This design was run with a modified .lib file in place of the original IHP SG13G2 PDK's. Gate delays, capacitances and power were changed (see the excerpt below), so these are not the results of the original IHP SG13G2. The PDK's .lef, .gds and wire RC files are unchanged.

## src/rtl/rand_pkg.sv

```systemverilog
// Shared types and widths for the rand_range rejection sampler.
package rand_pkg;

  typedef enum logic [1:0] {
    IDLE   = 2'd0,
    SAMPLE = 2'd1,
    HOLD   = 2'd2
  } state_e;

  localparam int REJ_CNT_W = 16;
  // Spacing counter holds W-1 <= 7; try counter holds MAX_TRIES-1 <= 254.
  localparam int SPACE_W   = 3;
  localparam int TRY_W     = 8;

endpackage

```

## src/rtl/rand_range.sv

```systemverilog
// Rejection sampler: turns W fresh LFSR bits per evaluation into a uniform value in
// [0, RANGE-1], folding into range after MAX_TRIES rejections and flagging it with err.
module rand_range
  import rand_pkg::*;
#(
  parameter int RANGE     = 6,
  parameter int MAX_TRIES = 16,
  localparam int W        = $clog2(RANGE)
) (
  input  logic                 clk,
  input  logic                 rst,
  input  logic [31:0]          rnd_in,
  input  logic                 req,
  input  logic                 ready,
  output logic                 busy,
  output logic                 valid,
  output logic [W-1:0]         value,
  output logic                 err,
  output logic [REJ_CNT_W-1:0] reject_cnt
);

  localparam int WP1 = W + 1;
  localparam logic [SPACE_W-1:0] SPACE_LOAD = SPACE_W'(W - 1);
  localparam logic [TRY_W-1:0]   LAST_TRY   = TRY_W'(MAX_TRIES - 1);
  localparam logic [WP1-1:0]     RANGE_C    = WP1'(RANGE);

  state_e                 state_q;
  logic [SPACE_W-1:0]     space_q;
  logic [TRY_W-1:0]       try_q;
  logic [W-1:0]           value_q;
  logic                   err_q;
  logic [REJ_CNT_W-1:0]   rej_cnt_q;
  logic [REJ_CNT_W-1:0]   rej_cnt_d;

  logic [W-1:0]           s;
  logic [W-1:0]           s_fold;
  logic                   accept;
  logic                   unused_rnd;

  assign s          = rnd_in[W-1:0];
  assign accept     = {1'b0, s} < RANGE_C;
  // Only reached when s >= RANGE, so the difference is already below RANGE.
  assign s_fold     = s - RANGE_C[W-1:0];
  assign unused_rnd = &{1'b0, rnd_in[31:W]};

  // NOTE: every combinational output gets a default before any branch so no latch is inferred.
  always_comb begin
    rej_cnt_d = rej_cnt_q;
    if (rej_cnt_q != '1) begin
      rej_cnt_d = rej_cnt_q + REJ_CNT_W'(1);
    end
  end

  // NOTE: state registers use non-blocking assignments so every update sees pre-edge values.
  always_ff @(posedge clk or negedge rst) begin
    if (!rst) begin
      state_q   <= IDLE;
      space_q   <= '0;
      try_q     <= '0;
      value_q   <= '0;
      err_q     <= 1'b0;
      rej_cnt_q <= '0;
    end else begin
      case (state_q)
        IDLE: begin
          if (req) begin
            state_q <= SAMPLE;
            space_q <= SPACE_LOAD;
            try_q   <= '0;
          end
        end
        SAMPLE: begin
          if (space_q != '0) begin
            space_q <= space_q - SPACE_W'(1);
          end else if (accept) begin
            value_q <= s;
            err_q   <= 1'b0;
            state_q <= HOLD;
          end else begin
            rej_cnt_q <= rej_cnt_d;
            if (try_q == LAST_TRY) begin
              value_q <= s_fold;
              err_q   <= 1'b1;
              state_q <= HOLD;
            end else begin
              try_q   <= try_q + TRY_W'(1);
              space_q <= SPACE_LOAD;
            end
          end
        end
        HOLD: begin
          if (ready) begin
            if (req) begin
              state_q <= SAMPLE;
              space_q <= SPACE_LOAD;
              try_q   <= '0;
            end else begin
              state_q <= IDLE;
            end
          end
        end
        default: state_q <= IDLE;
      endcase
    end
  end

  assign busy       = (state_q != IDLE);
  assign valid      = (state_q == HOLD);
  assign value      = value_q;
  assign err        = err_q;
  assign reject_cnt = rej_cnt_q;

endmodule

```

## config.mk

```make
export PLATFORM = ihp-sg13g2
export DESIGN_NAME = rand_range
export DESIGN_NICKNAME = d
export VERILOG_FILES = /design/src/rtl/rand_pkg.sv /design/src/rtl/rand_range.sv
export SDC_FILE = /design/constraint.sdc
export NUM_CORES = 1
export LEC_CHECK = 0
export ABC_AREA = 1
export ABC_CLOCK_PERIOD_IN_PS = 3400
export BUFFER_PORTS_ARGS = -buffer_cell sg13g2_buf_2
export CAP_MARGIN = 20
export CELL_PAD_IN_SITES_DETAIL_PLACEMENT = 1
export CELL_PAD_IN_SITES_GLOBAL_PLACEMENT = 2
export CORE_AREA = 25 25 118 121
export DETAILED_ROUTE_END_ITERATION = 10
export DIE_AREA = 0 0 143 146
export LIB_FILES = /design/modified/sg13g2_stdcell_typ_1p20V_25C.lib
export PLACE_DENSITY_LB_ADDON = 0.1
export SYNTH_ARGS = -nofsm -noshare
export SYNTH_HDL_FRONTEND = slang
export SYNTH_SLANG_ARGS = --single-unit
```

## constraint.sdc

```tcl
create_clock -name clk -period 3.4 [get_ports clk]
set_clock_uncertainty 0.05 [all_clocks]
set_input_delay 0.68 -clock clk [delete_from_list [all_inputs] [get_ports clk]]
set_output_delay 0.68 -clock clk [all_outputs]
set_load 0.05 [all_outputs]
```

## ihp-sg13g2_excerpts/config.mk

```make
# Some lines of ihp-sg13g2/config.mk
# The design's config.mk overrides what is set with ?=.
export DONT_USE_CELLS += \
sg13g2_lgcp_1 \
sg13g2_sighold \
sg13g2_slgcp_1 \
sg13g2_dfrbp_2
export IO_PLACER_V ?= Metal2
export IO_PLACER_H ?= Metal3
export CORE_MARGIN ?= 17.5
export PLACE_DENSITY ?= 0.65
export MIN_ROUTING_LAYER    ?= Metal2
export MAX_ROUTING_LAYER    ?= Metal5
```

## ihp-sg13g2_excerpts/tech.lef

```lef
# Some lines of ihp-sg13g2/lef/sg13g2_tech.lef
LAYER Metal2
  TYPE ROUTING ;
  DIRECTION VERTICAL ;
  PITCH 0.48 ;
  WIDTH 0.20 ;
END Metal2
LAYER Metal3
  TYPE ROUTING ;
  DIRECTION HORIZONTAL ;
  PITCH 0.42 ;
  WIDTH 0.20 ;
END Metal3
LAYER Metal4
  TYPE ROUTING ;
  DIRECTION VERTICAL ;
  PITCH 0.48 ;
  WIDTH 0.20 ;
END Metal4
LAYER Metal5
  TYPE ROUTING ;
  DIRECTION HORIZONTAL ;
  PITCH 0.42 ;
  WIDTH 0.20 ;
END Metal5
# Some lines of ihp-sg13g2/lef/sg13g2_stdcell.lef
SITE CoreSite
  CLASS CORE ;
  SIZE 0.48 BY 3.78 ;
END CoreSite
```

## ihp-sg13g2_excerpts/setRC.tcl

```tcl
# Some lines of ihp-sg13g2/setRC.tcl
# Resistance in kohm and capacitance in pF, per um of wire. Final timing uses extracted values instead.
set_layer_rc -layer Metal2 -resistance 2.53519E-03 -capacitance 1.69121E-04
set_layer_rc -layer Metal3 -resistance 1.54329E-03 -capacitance 1.82832E-04
set_layer_rc -layer Metal4 -resistance 6.31424E-04 -capacitance 1.66454E-04
set_layer_rc -layer Metal5 -resistance 6.84051E-04 -capacitance 8.57431E-05
set_wire_rc -signal -resistance 2.07259E-03 -capacitance 1.73072E-04
set_wire_rc -clock -resistance 2.48603E-03 -capacitance 1.44812E-04
```

## ihp-sg13g2_excerpts/modified/cells.lib

```liberty
/* modified .lib: these are not the original PDK's values */
/* Excerpt of the modified library that the flow read. It holds, for a selection of cell families,
   the type with the most total area after synthesis of the first run. Some cells of the worst setup
   path after layout of the first run are included. Delay tables are given for some arcs of that
   path, cut to the rows and columns near its slews and loads. The other tables are samples, cut to
   their first index points. Everything else is left out. */
/* /design/modified/sg13g2_stdcell_typ_1p20V_25C.lib (modified) */
library (sg13g2_stdcell_typ_1p20V_25C) {
  delay_model : table_lookup;
  capacitive_load_unit (1,pf);
  leakage_power_unit : "1pW";
  time_unit : "1ns";
  voltage_unit : "1V";
  nom_voltage : 1.2;
  power_lut_template (POWER_7x7ds1) {
    variable_1 : input_transition_time;
    variable_2 : total_output_net_capacitance;
  }
  lu_table_template (TIMING_DELAY_7x7ds1) {
    variable_1 : input_net_transition;
    variable_2 : total_output_net_capacitance;
  }
  power_lut_template (passive_POWER_7x1ds1) {
    variable_1 : input_transition_time;
  }
  cell (sg13g2_a21oi_1) {
    area : 9.072;
    cell_leakage_power : 129.359;
    pin (Y) {
      direction : "output";
      function : "!((A1*A2)+B1)";
      max_capacitance : 0.3;
      timing () {
        related_pin : "A1";
        timing_sense : negative_unate;
        timing_type : combinational;
        cell_rise (TIMING_DELAY_7x7ds1) {
          index_1 ("0.0186, 0.0966, 0.174");
          index_2 ("0.001, 0.0234");
          values ( \
            "0.0347135, 0.13224", \
            "0.0537594, 0.15626", \
            "0.0641851, 0.176454" \
          );
        }
      }
    }
    pin (A1) {
      direction : "input";
      capacitance : 0.00310434;
      rise_capacitance : 0.0030755;
      fall_capacitance : 0.00313318;
    }
    pin (A2) {
      direction : "input";
      capacitance : 0.00314097;
      rise_capacitance : 0.00318869;
      fall_capacitance : 0.00309325;
    }
    pin (B1) {
      direction : "input";
      capacitance : 0.00296464;
      rise_capacitance : 0.00303726;
      fall_capacitance : 0.00289202;
    }
  }
  cell (sg13g2_and2_1) {
    area : 9.072;
    cell_leakage_power : 152.747;
    pin (X) {
      direction : "output";
      function : "(A*B)";
      max_capacitance : 0.3;
      timing () {
        related_pin : "A";
        timing_sense : positive_unate;
        timing_type : combinational;
        cell_rise (TIMING_DELAY_7x7ds1) {
          index_1 ("0.0186, 0.0966, 0.174");
          index_2 ("0.001, 0.0234, 0.039");
          values ( \
            "0.0709383, 0.144538, 0.1913", \
            "0.105381, 0.180022, 0.226703", \
            "0.127984, 0.203509, 0.250431" \
          );
        }
      }
    }
    pin (A) {
      direction : "input";
      capacitance : 0.00249171;
      rise_capacitance : 0.00249348;
      fall_capacitance : 0.00248993;
    }
    pin (B) {
      direction : "input";
      capacitance : 0.0024854;
      rise_capacitance : 0.00253771;
      fall_capacitance : 0.00243309;
    }
  }
  cell (sg13g2_buf_1) {
    area : 7.2576;
    pin (X) {
      direction : "output";
      function : "A";
      max_capacitance : 0.3;
      timing () {
        related_pin : "A";
        timing_sense : positive_unate;
        timing_type : combinational;
        cell_rise (TIMING_DELAY_7x7ds1) {
          index_1 ("0.0966, 0.174, 0.3294");
          index_2 ("0.0234, 0.039");
          values ( \
            "0.153705, 0.198661", \
            "0.175902, 0.220773", \
            "0.208785, 0.253572" \
          );
        }
      }
    }
    pin (A) {
      direction : "input";
      capacitance : 0.00217285;
      rise_capacitance : 0.00220102;
      fall_capacitance : 0.00214469;
    }
  }
  cell (sg13g2_buf_8) {
    area : 23.5872;
    cell_leakage_power : 1447.72;
    pin (X) {
      direction : "output";
      function : "A";
      max_capacitance : 2.4;
    }
    pin (A) {
      direction : "input";
      capacitance : 0.00822315;
      rise_capacitance : 0.0083605;
      fall_capacitance : 0.00808581;
    }
  }
  cell (sg13g2_dfrbpq_1) {
    area : 48.9888;
    cell_leakage_power : 939.349;
    pin (Q) {
      direction : "output";
      function : "IQ";
      max_capacitance : 0.3;
      timing () {
        related_pin : "CLK";
        timing_sense : non_unate;
        timing_type : rising_edge;
        cell_rise (TIMING_DELAY_7x7ds1) {
          index_1 ("0.0186, 0.0966, 0.174");
          index_2 ("0.001, 0.0234");
          values ( \
            "0.207895, 0.294669", \
            "0.257864, 0.345404", \
            "0.292004, 0.379383" \
          );
        }
      }
    }
    pin (CLK) {
      direction : "input";
      capacitance : 0.00271429;
      rise_capacitance : 0.00290996;
      fall_capacitance : 0.002486;
      internal_power () {
        rise_power (passive_POWER_7x1ds1) {
          index_1 ("0.0186, 0.0966, 0.174");
          values ( \
            "0.0150236, 0.0144983, 0.0145342" \
          );
        }
      }
    }
    pin (D) {
      direction : "input";
      capacitance : 0.00139123;
      rise_capacitance : 0.00138134;
      fall_capacitance : 0.00140113;
    }
    pin (RESET_B) {
      direction : "input";
      capacitance : 0.00498493;
      rise_capacitance : 0.00499466;
      fall_capacitance : 0.00497681;
    }
    ff (IQ,IQN) {
      clear : "RESET_B'";
      clocked_on : "CLK";
      next_state : "D";
    }
  }
  cell (sg13g2_inv_1) {
    area : 5.4432;
    cell_leakage_power : 97.655;
    pin (Y) {
      direction : "output";
      function : "!(A)";
      max_capacitance : 0.3;
      timing () {
        related_pin : "A";
        timing_sense : negative_unate;
        timing_type : combinational;
        cell_fall (TIMING_DELAY_7x7ds1) {
          index_1 ("0.0186, 0.0966, 0.174");
          index_2 ("0.001, 0.0234, 0.039");
          values ( \
            "0.014714, 0.0533897, 0.0788899", \
            "0.0293663, 0.087209, 0.115057", \
            "0.037301, 0.112402, 0.145167" \
          );
        }
      }
      internal_power () {
        related_pin : "A";
        rise_power (POWER_7x7ds1) {
          index_1 ("0.0186, 0.0966");
          index_2 ("0.001, 0.0234, 0.039");
          values ( \
            "0.00241421, 0.00310452, 0.00309503", \
            "0.00241349, 0.00272025, 0.00284214" \
          );
        }
      }
    }
    pin (A) {
      direction : "input";
      capacitance : 0.00206456;
      rise_capacitance : 0.00210182;
      fall_capacitance : 0.00202731;
    }
  }
  cell (sg13g2_mux2_1) {
    area : 18.144;
    cell_leakage_power : 379.362;
    pin (X) {
      direction : "output";
      function : "(!S*A0)+(S*A1)";
      max_capacitance : 0.3;
      timing () {
        related_pin : "A0";
        timing_sense : positive_unate;
        timing_type : combinational;
        cell_rise (TIMING_DELAY_7x7ds1) {
          index_1 ("0.0186, 0.0966, 0.174");
          index_2 ("0.001, 0.0234, 0.039");
          values ( \
            "0.103424, 0.195873, 0.253983", \
            "0.149915, 0.242799, 0.301036", \
            "0.181552, 0.275605, 0.334029" \
          );
        }
      }
    }
    pin (A0) {
      direction : "input";
      capacitance : 0.0020298;
      rise_capacitance : 0.0020608;
      fall_capacitance : 0.0019988;
    }
    pin (A1) {
      direction : "input";
      capacitance : 0.00210577;
      rise_capacitance : 0.00213664;
      fall_capacitance : 0.00207489;
    }
    pin (S) {
      direction : "input";
      capacitance : 0.00368673;
      rise_capacitance : 0.00372051;
      fall_capacitance : 0.00365294;
    }
  }
  cell (sg13g2_nand2_1) {
    area : 7.2576;
    cell_leakage_power : 141.367;
    pin (Y) {
      direction : "output";
      function : "!(A*B)";
      max_capacitance : 0.3;
    }
    pin (A) {
      direction : "input";
      capacitance : 0.00213559;
      rise_capacitance : 0.00216645;
      fall_capacitance : 0.00210472;
    }
    pin (B) {
      direction : "input";
      capacitance : 0.00220381;
      rise_capacitance : 0.00229106;
      fall_capacitance : 0.00211655;
    }
  }
  cell (sg13g2_nand3_1) {
    area : 9.072;
    pin (Y) {
      direction : "output";
      function : "!(A*B*C)";
      max_capacitance : 0.3;
      timing () {
        related_pin : "A";
        timing_sense : negative_unate;
        timing_type : combinational;
        cell_fall (TIMING_DELAY_7x7ds1) {
          index_1 ("0.0966, 0.174, 0.3294");
          index_2 ("0.001, 0.0234, 0.039");
          values ( \
            "0.0930236, 0.290889, 0.416303", \
            "0.114748, 0.338121, 0.466017", \
            "0.144916, 0.417017, 0.557606" \
          );
        }
      }
    }
    pin (A) {
      direction : "input";
      capacitance : 0.00213103;
      rise_capacitance : 0.00215765;
      fall_capacitance : 0.00210441;
    }
    pin (B) {
      direction : "input";
      capacitance : 0.00222702;
      rise_capacitance : 0.00230503;
      fall_capacitance : 0.00214901;
    }
    pin (C) {
      direction : "input";
      capacitance : 0.00220459;
      rise_capacitance : 0.00229419;
      fall_capacitance : 0.00211499;
    }
  }
  cell (sg13g2_nor2_1) {
    area : 7.2576;
    cell_leakage_power : 112.776;
    pin (Y) {
      direction : "output";
      function : "!(A+B)";
      max_capacitance : 0.3;
      timing () {
        related_pin : "A";
        timing_sense : negative_unate;
        timing_type : combinational;
        cell_fall (TIMING_DELAY_7x7ds1) {
          index_1 ("0.0186, 0.0966, 0.174");
          index_2 ("0.001, 0.0234");
          values ( \
            "0.0243926, 0.0743597", \
            "0.0498936, 0.11955", \
            "0.0645175, 0.153886" \
          );
        }
      }
      internal_power () {
        related_pin : "B";
        rise_power (POWER_7x7ds1) {
          index_1 ("0.0186, 0.0966");
          index_2 ("0.001, 0.0234");
          values ( \
            "0.00307025, 0.00364451", \
            "0.0029556, 0.00329636" \
          );
        }
      }
    }
    pin (A) {
      direction : "input";
      capacitance : 0.00316231;
      rise_capacitance : 0.00313267;
      fall_capacitance : 0.00319195;
    }
    pin (B) {
      direction : "input";
      capacitance : 0.00303582;
      rise_capacitance : 0.00311248;
      fall_capacitance : 0.00295915;
    }
  }
  cell (sg13g2_o21ai_1) {
    area : 9.072;
    cell_leakage_power : 168.431;
    pin (Y) {
      direction : "output";
      function : "!((A1+A2)*B1)";
      max_capacitance : 0.3;
      timing () {
        related_pin : "A2";
        timing_sense : negative_unate;
        timing_type : combinational;
        cell_rise (TIMING_DELAY_7x7ds1) {
          index_1 ("0.0186, 0.0966");
          index_2 ("0.001, 0.0234, 0.039");
          values ( \
            "0.0426932, 0.157946, 0.236327", \
            "0.0641651, 0.183954, 0.262593" \
          );
        }
      }
    }
    pin (A1) {
      direction : "input";
      capacitance : 0.00249495;
      rise_capacitance : 0.00256349;
      fall_capacitance : 0.0024264;
    }
    pin (A2) {
      direction : "input";
      capacitance : 0.00247204;
      rise_capacitance : 0.00261038;
      fall_capacitance : 0.00233371;
    }
    pin (B1) {
      direction : "input";
      capacitance : 0.00237513;
      rise_capacitance : 0.00244172;
      fall_capacitance : 0.00230853;
    }
  }
  cell (sg13g2_xnor2_1) {
    area : 14.5152;
    cell_leakage_power : 331.104;
    pin (Y) {
      direction : "output";
      function : "!(A^B)";
      max_capacitance : 0.3;
      timing () {
        related_pin : "A";
        timing_sense : non_unate;
        timing_type : combinational;
        cell_rise (TIMING_DELAY_7x7ds1) {
          index_1 ("0.0186, 0.0966");
          index_2 ("0.001, 0.0234, 0.039");
          values ( \
            "0.0456927, 0.156589, 0.232131", \
            "0.0688278, 0.18361, 0.259458" \
          );
        }
      }
    }
    pin (A) {
      direction : "input";
      capacitance : 0.00410391;
      rise_capacitance : 0.00412814;
      fall_capacitance : 0.00407968;
    }
    pin (B) {
      direction : "input";
      capacitance : 0.00371447;
      rise_capacitance : 0.00373002;
      fall_capacitance : 0.00369892;
    }
  }
}
```

The following results are with the modified .lib, not the original.
; ---- Word level (Yosys, flattened, before mapping)
; Cells that the tools add are included.
[op_classes]
addsub = 4
order_cmp = 1
n_eq_ne = 12
n_mux = 23
n_bitwise = 2
n_reduce_logical = 10
[ops]
columns = op, n
row1 = $mux W8, 5
row2 = $pmux W8 S3, 1
row3 = $mux W3, 7
row4 = $add A16 B1 Y16 const B, 1
row5 = $ne A16 B16 Y1 const B, 1
row6 = $reduce_and A4 Y1, 3
row7 = $mux W2, 5
row8 = $ne A2 B2 Y1 const B, 5
row9 = $ne A3 B3 Y1 const B, 3
row10 = $pmux W3 S3, 1
row11 = $add A8 B1 Y8 const B, 1
row12 = $eq A8 B4 Y1 const B, 1
row13 = $pmux W2 S3, 1
row14 = $reduce_bool A3 Y1, 2
row15 = $reduce_and A5 Y1, 1
row16 = $reduce_bool A2 Y1, 2
row17 = $lt A3 B3 Y1 const B, 1
row18 = $mux W1, 3
row19 = $reduce_and A3 Y1, 1
row20 = $sub A3 B1 Y3 const B, 1
row21 = $sub A3 B3 Y3 const B, 1
row22 = $eq A2 B1 Y1 const B, 1
row23 = $eq A2 B2 Y1 const B, 1
row24 = $logic_not A2 Y1, 1
row25 = $not A1 Y1, 2
[word_totals]
regBits = 33
input_bits = 36
elab_cells = 58

; ---- Logic depth before layout (Yosys ltp)
; Gate-level depths: netlist of the first run.
[logic_depth]
ltp_word = 5
depth_mapped = 12

; ---- Worst setup path before layout of the first run
; OpenSTA, ideal clock, no wires.
[synth_timing]
kind = flip-flop to flip-flop
startpoint = reg rej_cnt_q[0] (netlist: reject_cnt[0])
endpoint = reg rej_cnt_q[5] (netlist: reject_cnt[5])
arrival_ps = 1564
required_time_ps = 3176
setup_slack_ps = 1612
path_stages_with_launch = 12
path_buffers = 1
synth_period_minus_slack_ps = 1788
path_cell_list = dfrbpq_1 -> nand2_2 -> nor3_2 -> nand3_1 -> nor3_1 -> nand3_1 -> nor2_1 -> inv_1 -> o21ai_1 -> buf_8 -> nor3_1 -> xor2_1
[synth_via]
elab_chain_len = 2
word_cells_on_any_way = 3
cone_classes = add/sub (1) / eq/ne (1) / reduce/logical (1)
[synth_rtl]
columns = item, line_no
row1 = "start, declared", rand_range.sv:32  ; logic [REJ_CNT_W-1:0] rej_cnt_q;
row2 = "start signal, assigned", rand_range.sv:80  ; rej_cnt_q <= rej_cnt_d;
row3 = branches (longest 2 deep; another with $add A16 B1 Y16), -
; Parallel ways; which one is timed is not known.
; A chain may end at the register's enable or synchronous reset.

; ---- Worst setup path after layout of the first run
[layout_timing]
startpoint = reg rej_cnt_q[0] (netlist: reject_cnt[0])
endpoint = reg rej_cnt_q[2] (netlist: reject_cnt[2])
; The elaborated chain is that of the path after synthesis.

; ---- Cells and area after synthesis of the first run, for the excerpt's cell types
[synth_cells_by_type]
columns = lib_cell, n, area_um2
row1 = dfrbpq_1, 33, 1616.6
row2 = inv_1, 45, 244.9
row3 = nor2_1, 29, 210.5
row4 = a21oi_1, 17, 154.2
row5 = xnor2_1, 8, 116.1
row6 = o21ai_1, 9, 81.6
row7 = nand2_1, 11, 79.8
row8 = nand3_1, 5, 45.4
row9 = buf_8, 1, 23.6
row10 = mux2_1, 1, 18.1
row11 = and2_1, 1, 9.1
row12 = types not in the excerpt (8), 25, 261.3
row13 = all cells, 185, 2861.3

; ---- Worst setup path after layout of the first run, arc by arc
; Loads are pin plus wire capacitance. Wire resistance can move a delay away from a plain table lookup.
[layout_path_start]
kind = flip-flop to flip-flop
launch_clock_arrival_ns = 0.2287
[layout_arcs]
columns = lib_cell, arc, edge_in_out, wire_delay_in_ns, input_transition_ns, load_pF, arc_delay_ns, out_arrival_ns
row1 = dfrbpq_1, CLK -> Q, rise -> rise, 0.0000, 0.0408, 0.0201, 0.2962, 0.5249
row2 = nand2_2, A -> Y, rise -> fall, 0.0002, 0.1183, 0.0152, 0.1229, 0.6479
row3 = nor3_2, C -> Y, fall -> rise, 0.0001, 0.0942, 0.0094, 0.1048, 0.7528
row4 = nand3_1, A -> Y, rise -> fall, 0.0001, 0.0990, 0.0137, 0.2065, 0.9594
row5 = nor3_1, C -> Y, fall -> rise, 0.0002, 0.1874, 0.0062, 0.1455, 1.1051
row6 = nand3_1, A -> Y, rise -> fall, 0.0000, 0.1310, 0.0127, 0.2120, 1.3172
row7 = nor2_1, B -> Y, fall -> rise, 0.0001, 0.1842, 0.0026, 0.0814, 1.3987
row8 = inv_1, A -> Y, rise -> fall, 0.0000, 0.0667, 0.0066, 0.0364, 1.4351
row9 = o21ai_1, A2 -> Y, fall -> rise, 0.0000, 0.0255, 0.0218, 0.1517, 1.5868
row10 = buf_1, A -> X, rise -> rise, 0.0002, 0.1763, 0.0379, 0.2177, 1.8048
row11 = inv_1, A -> Y, rise -> fall, 0.0002, 0.1651, 0.0117, 0.0711, 1.8761
row12 = a21oi_1, A1 -> Y, fall -> rise, 0.0001, 0.0517, 0.0048, 0.0597, 1.9359
row13 = nor2_1, A -> Y, rise -> fall, 0.0000, 0.0528, 0.0030, 0.0408, 1.9767
[layout_path_end]
arrival_ns = 1.9768
required_time_ns = 3.4258
setup_slack_ns = 1.4490

The following results are with the modified .lib, not the original.
==> flow_metrics.py, run 1 <==
metrics = {
    "pwr": {
        "clockPowerShare_pct": 19.0,
        "powerDensity_nw_per_um2": 460,
        "p_int_uw": 1190,
        "peakVddDrop_v": 0.00160,
        "p_leak_uw": 0.407,
        "seqPwrFrac_pct": 58.2,
        "switching_share_pct": 22.2,
        "p_switching_uw": 341,
        "combPwrFrac_pct": 22.7,
    },
    "setup_path": {
        "cp-startpoint": "reject_cnt[0]",
        "critical_path_arrival_ps": 1980,
        "required_ps": 3430,
        "r2r-start": "reject_cnt[0]",
        "path_max_fanout": 8,
        "criticalPathCategory": "reg2reg",
        "critPathLaunchType": "flop",
        "critPathCaptureType": "flop",
    },
    "clocking": {
        "cts_buffers": 9,
        "h-tree-depth": 3,
        "cts_resized": 0,
        "cts_setup_buffers": 0,
        "insertion_delay_ps": 230,
        "clk_path_buf_depth": 2,
        "root_buffer": "buf_4",
        "clock_sinks": 33,
        "path_clk_slew_ps": 40,
        "hold_buffers": 0,
        "cts_tree": "built",
    },
    "logic_synthesis": {
        "synth_simple_gate_area_share_pct": 18.8,
        "syn-instance-count": 185,
        "yosysSeqAreaShare_pct": 56.5,
        "syn_area_per_cell_sq_um": 15.5,
        "ys.flop_type": "dfrbpq_1",
        "synth_compound_area_share_pct": 9.58,
        "synth.most_common_cell": "inv_1",
        "synth_top_area_share_pct": 56.5,
        "ys_top_cells_by_count": "inv_1, dfrbpq_1, nor2_1",
        "synth_warnings": 1,
        "synth.distinct_cells": 19,
        "synth_comb_area_leader": "simple AND/OR/NAND/NOR gates",
        "synth_area_leaders": "dfrbpq_1, inv_1, nor2_1",
        "yosysTopAreaCell": "dfrbpq_1",
        "synth-xor-area-share_pct": 5.07,
        "synth.area.mux_share_pct": 0.634,
        "syn_nets": 221,
        "ys_seq_elements": 33,
        "syn_area_sq_um": 2860,
    },
    "timing": {
        "final.setup.tns_ps": 0,
        "fin_crit_ps": 1950,
        "setup_viol": 0,
        "finalMaxSlewViolations": 0,
        "max-slew-margin-rel_pct": 87.8,
        "fin_crit_sh_pct": 57.4,
        "max_freq_mhz": 513,
        "rsz0062_at_grt": "no",
        "drv_fanout": 0,
        "hold_violations": 0,
        "worst_slew_pin_slew_ps": 307,
        "fin_ws_ps": 1450,
    },
    "route": {
        "via_per_inst": 5.43,
        "firstDrtPassIters": 4,
        "drt-total-wl_mm": 5.56,
        "vias": 1271,
        "wire_per_inst_um": 23.8,
        "drtAntennaViolNets": 0,
        "initialDrtViolationCount": 59,
        "drc_errors": 0,
    },
    "floorplanning": {
        "io_pins": 58,
        "initial_core_util_pct": 32.9,
        "die_h_um": 146,
        "dieWidth_um": 143,
        "core_sq_um": 8710,
        "nWellTaps": 0,
        "fp.dieArea_sq_um": 20900,
        "rows": 25,
    },
    "job": {
        "maxCapViolCount": 0,
    },
    "grt": {
        "first_global_vias": 1443,
        "antenna_found_initial": 0,
        "overflow": 0,
        "grt_first_pass_wirelength_mm": 8.94,
        "grt_max_degree": 9,
        "track_usage_pct": 3.98,
    },
    "final_layout": {
        "num-fill-cells": 638,
        "antennaDiodeCount": 0,
        "drive_gt1_share_pct": 20.1,
        "area_growth_pct": 16.4,
        "nets": 265,
    },
    "hold_path": {
        "hold_class": "reg2reg",
        "worstHoldStart": "try_q[2]",
    },
    "placed_design": {
        "gp_congestion": 0.510,
        "place_hpwl_mm": 4.47,
        "dp_worst_setup_slack_ps": 1390,
        "port_buffers": 28,
    },
    "status": {
        "status": "complete, no violations",
    },
}
[layout make-up]
type	count	area [sq um]	area share (%)
clock buffers	16	194	5.83
inverters	45	245	7.36
multi-input cells	106	976	29.3
flip-flops and latches	33	1620	48.6
repair buffers	34	298	8.94
[per-stage QoR]
stage               total power, uW  utilization, %  hold WS (ps)  std cells  area (sq um)
floorplan                      1150               -           258        185          2860
global placement               1240            36.0           267        218          3140
detailed placement             1260            36.0           280        218          3140
CTS                            1550            38.2           298        234          3330
global route                   1600            38.2           307        234          3330
finish                         1530            38.2           292        234          3330
[worst max-delay path: stages (launching register included)]
cell      delay [ps]
dfrbpq_1         300
nand2_2          120
nor3_2           100
nand3_1          210
nor3_1           150
nand3_1          210
nor2_1            80
inv_1             40
o21ai_1          150
buf_1            220
inv_1             70
a21oi_1           60
nor2_1            40
[cells by family (layout without fill, tap and decap cells)]
| group | count (synthesis) | in the layout |
|---|---|---|
| xor gates and xnor gates | 10 | 10 |
| AOI/OAI and AO/OA | 29 | 29 |
| muxes | 1 | 1 |
| and+or+nand+nor | 66 | 66 |
| buffers and inverters | 46 | 95 |
| DFF | 33 | 33 |
[layer usage]
metal   global-route usage (%)  routed length, um  vias up
Metal1                       -                  -      693
Metal2                    10.2               3260      576
Metal3                    6.11               2300        2
Metal4                       0                  2        0
Metal5                       0                  0        -
[layout by cell type, fill, tap and decap left out, types with 2 or more instances in the layout]
master / count
inv_1: 45
buf_2: 35
dfrbpq_1: 33
nor2_1: 29
a21oi_1: 17
nor3_1: 13
nand2_1: 11
o21ai_1: 9
buf_4: 9
xnor2_1: 8
buf_1: 6
nand3_1: 5
a21o_1: 3
nand2_2: 2
xor2_1: 2
nand2b_1: 2
[final timing paths]
check | end | slack, ps | depth (start not counted)
worst max register to register | reject_cnt[2] | 1450 | 12
max in group asynchronous | state_q[0] | 1920 | 4
worst max-delay path | reject_cnt[2] | 1450 | 12
worst min register to register | try_q[2] | 290 | 2
min in group asynchronous | reject_cnt[4] | 650 | 1
worst min-delay path | try_q[2] | 290 | 2
[registers in the layout, indices dropped and copies added, names as in the netlist]
| name | flops |
|---|---|
| value | 3 |
| space_q | 3 |
| reject_cnt | 16 |
| err | 1 |
| state_q | 2 |
| try_q | 8 |
[power groups by stage]
| stage | Combinational (uW) | Sequential [uW] | Clock [uW] |
|---|---|---|---|
| after floorplan | 196 | 954 | 0 |
| after global placement | 345 | 898 | 0 |
| after detailed placement | 358 | 902 | 0 |
| after CTS | 359 | 893 | 300 |
| after global routing | 388 | 899 | 318 |
| final | 348 | 892 | 292 |
Power figures use the tool's default switching activity.
==> run 2, diff against run 1 <==
Settings changed: ABC_AREA 1 to 0, ABC_CLOCK_PERIOD_IN_PS 3400 to 1800, CORE_AREA 25 25 118 121 to 25 25 124 127, DIE_AREA 0 0 143 146 to 0 0 149 152.
Clock period 3.4 ns to 1.8 ns, I/O delays scaled along.
The following results are with the modified .lib, not the original.
==> run 2 against run 1 <==
Flip-flop and latch count did not move. Setup slack got worse by 1300 ps. Wire length rose by 29%. First-iteration DRC count is 130% higher. Power is 110% higher. Utilization rose by 1.2 points. Synthesized cell count up 2.7%. Sequential share of layout area is 6.1 points lower. Non-clock buffer count grew 15. Register-to-register slack worse by 1300 ps. Cell count is 6.4% higher.
==> flow_metrics.py, run 2 <==
metrics = {
    "route": {
        "wire_per_inst_um": 28.8,
        "drt-total-wl_mm": 7.16,
        "via_per_inst": 6.39,
        "drtAntennaViolNets": 0,
        "firstDrtPassIters": 4,
        "initialDrtViolationCount": 135,
        "drc_errors": 0,
        "vias": 1592,
    },
    "pwr": {
        "p_switching_uw": 749,
        "clockPowerShare_pct": 17.5,
        "p_int_uw": 2430,
        "p_leak_uw": 0.455,
        "peakVddDrop_v": 0.00339,
        "switching_share_pct": 23.5,
        "powerDensity_nw_per_um2": 836,
        "combPwrFrac_pct": 28.1,
        "seqPwrFrac_pct": 54.4,
    },
    "hold_path": {
        "worstHoldStart": "err",
        "hold_path_depth": 2,
        "min_to": "err",
        "hold_class": "reg2reg",
    },
    "clocking": {
        "cts_tree": "built",
        "cts_setup_buffers": 0,
        "h-tree-depth": 3,
        "clock_sinks": 33,
        "cts_buffers": 9,
        "cts_resized": 0,
        "clk_path_buf_depth": 2,
        "root_buffer": "buf_4",
        "path_clk_slew_ps": 50,
        "hold_buffers": 0,
        "insertion_delay_ps": 240,
    },
    "final_layout": {
        "final_common_cell": "buf_2",
        "final_cell_mix": "buf_2, dfrbpq_1, buf_1",
        "drive_gt1_share_pct": 21.7,
        "antennaDiodeCount": 0,
        "largest_reg_flops": 16,
        "num-fill-cells": 678,
        "nets": 280,
        "seq_area_sq_um": 1620,
        "area_growth_pct": 16.9,
        "multi_input_area_sq_um": 1540,
        "finalNonFillerCells": 249,
    },
    "timing": {
        "whs_ps": 294,
        "setup_viol": 0,
        "worst_slew_pin_slew_ps": 381,
        "max-slew-margin-rel_pct": 84.8,
        "finalMaxSlewViolations": 0,
        "fin_crit_sh_pct": 89.5,
        "hold_violations": 0,
        "drv_fanout": 0,
        "max_freq_mhz": 621,
        "rsz0062_at_grt": "no",
        "fin_crit_ps": 1610,
        "final.setup.tns_ps": 0,
    },
    "job": {
        "maxCapViolCount": 0,
    },
    "floorplanning": {
        "io_pins": 58,
        "core_sq_um": 9670,
        "fp.dieArea_sq_um": 22600,
        "dieWidth_um": 149,
        "initial_core_util_pct": 33.7,
        "rows": 26,
        "die_h_um": 152,
        "nWellTaps": 0,
    },
    "logic_synthesis": {
        "ys.flop_type": "dfrbpq_1",
        "syn_area_per_cell_sq_um": 17.1,
        "synth_top_area_share_pct": 49.6,
        "syn-instance-count": 190,
        "synth.most_common_cell": "dfrbpq_1",
        "synth_area_leaders": "dfrbpq_1, mux2_1, nand4_1",
        "syn_area_sq_um": 3260,
        "synth_warnings": 1,
        "syn_nets": 226,
        "yosysSeqAreaShare_pct": 49.6,
        "synth.distinct_cells": 33,
        "ys_seq_elements": 33,
        "yosysTopAreaCell": "dfrbpq_1",
        "ys_top_cells_by_count": "dfrbpq_1, nand2_1, o21ai_1",
    },
    "setup_path": {
        "cp_slowest_stage_delay_ps": 310,
        "critical_path_arrival_ps": 1630,
        "required_ps": 1820,
        "worstPathCellList": "nand2b_1 -> nor4_2 -> buf_2 -> nand4_1 -> mux2_1",
        "cp_num_buf_inv": 1,
        "criticalPathCategory": "reg2reg",
        "r2r-start": "state_q[0]",
        "r2r_end": "reject_cnt[3]",
        "ff2ff_path_depth": 5,
        "critPathCaptureType": "flop",
        "regToRegSetupSlack_ps": 190,
        "path_max_fanout": 7,
        "slowest_stage": "dfrbpq_1",
        "crit_family": "simple AND/OR/NAND/NOR gates",
        "critPathLaunchType": "flop",
    },
    "grt": {
        "grt_first_pass_wirelength_mm": 11.5,
        "grt_max_degree": 9,
        "track_usage_pct": 4.62,
        "overflow": 0,
        "antenna_found_initial": 0,
        "first_global_vias": 1704,
    },
    "placed_design": {
        "gp_congestion": 0.493,
        "port_buffers": 28,
        "placed_cells": 233,
        "place_hpwl_mm": 5.56,
    },
    "status": {
        "status": "complete, no violations",
    },
}
==> run 2: worst max-delay path by stage <==
stage,startpoint,endpoint,cells past startpoint
final,state_q[0],reject_cnt[3],5
after global routing,state_q[0],reject_cnt[3],5
after CTS,state_q[0],reject_cnt[3],5
after detailed placement,rnd_in[1],reject_cnt[3],6
after global placement,rnd_in[1],reject_cnt[3],6
after floorplan,reject_cnt[1],reject_cnt[9],5
==> run 2: kinds of logic after synthesis <==
kind of cell | synth area share, %
and+or+nand+nor | 28.1
AOI/OAI and AO/OA | 10.5
DFF | 49.6
buffers and inverters | 3.18
muxes | 7.30
xor gates and xnor gates | 1.34
==> run 2: power groups by stage <==
stage                     Combinational (uW)  Clock (uW)  Sequential [uW]
final                                    895         556             1730
after global routing                     977         606             1750
after CTS                                902         571             1730
after detailed placement                 895           0             1750
after global placement                   882           0             1740
after floorplan                          494           0             1870
==> run 2: final cells by class <==
| class | count | area share [%] |
|---|---|---|
| clock buffers | 16 | 5.10 |
| inverters | 9 | 1.29 |
| multi-input cells | 142 | 40.4 |
| flip-flops and latches | 33 | 42.4 |
| repair buffers | 49 | 10.8 |
==> run 2: metal layers <==
| metal | GRT usage [%] | wire length, um |
|---|---|---|
| Metal2 | 12.6 | 4140 |
| Metal3 | 6.47 | 2930 |
| Metal4 | 0 | 97 |
| Metal5 | 0 | 0 |
==> run 2: per-stage QoR <==
stage | area (sq um) | power (uW) | util, % | setup WS [ps]
finish | 3810 | 3180 | 39.4 | 189
global route | 3810 | 3330 | 39.4 | 63.7
CTS | 3810 | 3200 | 39.4 | 165
detailed placement | 3610 | 2640 | 37.4 | 112
global placement | 3610 | 2620 | 37.4 | 152
floorplan | 3260 | 2360 | - | 147
==> run 2: worst min-delay path: stages, from the launching register on <==
cell and delay [ps]:
dfrbpq_1 250, a21oi_1 40, a21oi_1 20
==> run 3, diff against run 2 <==
Settings changed: CELL_PAD_IN_SITES_DETAIL_PLACEMENT 1 to 2.
The following results are with the modified .lib, not the original.
==> run 3 against run 2 <==
Cell count unchanged. Design area unchanged. Fmax up 0.68%. Critical path type unchanged. Largest power group unchanged.
==> flow_metrics.py, run 3 (synthesis gave the netlist of run 2 again) <==
metrics = {
    "timing": {
        "finalMaxSlewViolations": 0,
        "max_freq_mhz": 625,
        "fin_crit_sh_pct": 88.9,
        "final.setup.tns_ps": 0,
        "setup_viol": 0,
        "whs_ps": 294,
        "max-slew-margin-rel_pct": 84.9,
        "fin_crit_ps": 1600,
        "drv_fanout": 0,
        "hold_violations": 0,
        "rsz0062_at_grt": "no",
        "worst_slew_pin_slew_ps": 380,
    },
    "setup_path": {
        "required_ps": 1830,
        "cp.depth": 4,
        "cp-startpoint": "reject_cnt[3]",
        "cp_num_buf_inv": 0,
        "criticalPathCategory": "reg2reg",
        "worstPathCellList": "nand4_1 -> or2_1 -> nor4_1 -> mux2_1",
        "critPathLaunchType": "flop",
        "r2r-start": "reject_cnt[3]",
        "critPathCaptureType": "flop",
        "slowest_stage": "dfrbpq_1",
        "critical_path_arrival_ps": 1630,
        "crit_family": "simple AND/OR/NAND/NOR gates",
        "cp_slowest_stage_delay_ps": 300,
        "ff2ff_path_depth": 4,
        "path_max_fanout": 8,
    },
    "route": {
        "vias": 1600,
        "drt-total-wl_mm": 7.57,
        "metal2Wirelength_mm": 4.45,
        "wl_metal3_mm": 3.04,
        "firstDrtPassIters": 4,
        "via_per_inst": 6.43,
        "wl_metal4_um": 73,
        "drc_errors": 0,
        "initialDrtViolationCount": 126,
        "wire_per_inst_um": 30.4,
        "top_layer_used": "Metal4",
        "drtAntennaViolNets": 0,
    },
    "final_layout": {
        "final_util_pct": 39.4,
        "nets": 280,
        "antennaDiodeCount": 0,
        "drive_gt1_share_pct": 21.7,
        "area_growth_pct": 16.9,
        "finalNonFillerCells": 249,
        "largest_reg_flops": 16,
        "final_cell_mix": "buf_2, dfrbpq_1, buf_1",
        "final_common_cell": "buf_2",
    },
    "status": {
        "status": "complete, no violations",
    },
    "grt": {
        "antenna_found_initial": 0,
        "track_usage_pct": 4.97,
        "grt_max_degree": 9,
        "overflow": 0,
        "grt_first_pass_wirelength_mm": 12.4,
        "first_global_vias": 1769,
    },
    "clocking": {
        "cts_tree": "built",
        "cts_setup_buffers": 0,
        "hold_buffers": 0,
        "clk_path_buf_depth": 2,
        "h-tree-depth": 3,
        "cts_resized": 0,
        "cts_buffers": 9,
        "clock_sinks": 33,
        "root_buffer": "buf_4",
        "path_clk_slew_ps": 40,
        "insertion_delay_ps": 240,
    },
    "placed_design": {
        "port_buffers": 28,
        "place_hpwl_mm": 5.89,
        "gp_congestion": 0.493,
        "placed_cells": 233,
    },
    "pwr": {
        "peakVddDrop_v": 0.00455,
        "powerDensity_nw_per_um2": 842,
        "power_uw": 3210,
        "p_leak_uw": 0.466,
    },
    "floorplanning": {
        "nWellTaps": 0,
        "rows": 26,
        "core_sq_um": 9670,
        "io_pins": 58,
        "initial_core_util_pct": 33.7,
        "dieWidth_um": 149,
        "fp.dieArea_sq_um": 22600,
        "die_h_um": 152,
    },
    "hold_path": {
        "hold_class": "reg2reg",
        "hold_path_depth": 2,
        "worstHoldStart": "err",
    },
    "job": {
        "maxCapViolCount": 0,
    },
}
[run 3: cell counts in the layout (fill, tap and decap cells not counted)]
Identical to the previous run, type by type.
[run 3: power breakdown]
group / internal (uW) / total (uW) / switching [uW]
Sequential: 1650 / 1740 / 88.3
Combinational: 421 / 910 / 489
Clock: 365 / 561 / 196
[run 3: final timing paths]
path                                  end  slack (ps)
max in group asynchronous        value[1]         920
max                        reject_cnt[14]         200
max reg2reg                reject_cnt[14]         200
min in group asynchronous   reject_cnt[9]         350
min                                   err         290
min reg2reg                           err         290
[run 3: worst min-delay path: stages (launching register included)]
cell and delay, ps:
dfrbpq_1 250, a21oi_1 40, a21oi_1 20
[run 3: final cells by class]
| class | count | area, sq um |
|---|---|---|
| multi-input cells | 142 | 1540 |
| fillers | 669 | 5860 |
| repair buffers | 49 | 412 |
| clock buffers | 16 | 194 |
| inverters | 9 | 49.0 |
| flip-flops and latches | 33 | 1620 |
[run 3: layer usage]
layer,global-route usage [%],vias up
Metal5,0,-
Metal4,0,0
Metal3,6.80,14
Metal2,13.8,755
Metal1,-,831
[run 3: through the flow]
step | instance area [sq um] | setup WS (ps)
after floorplan | 3260 | 147
after global placement | 3610 | 152
after detailed placement | 3610 | 153
after CTS | 3810 | 187
after global routing | 3810 | 69.9
final | 3810 | 200
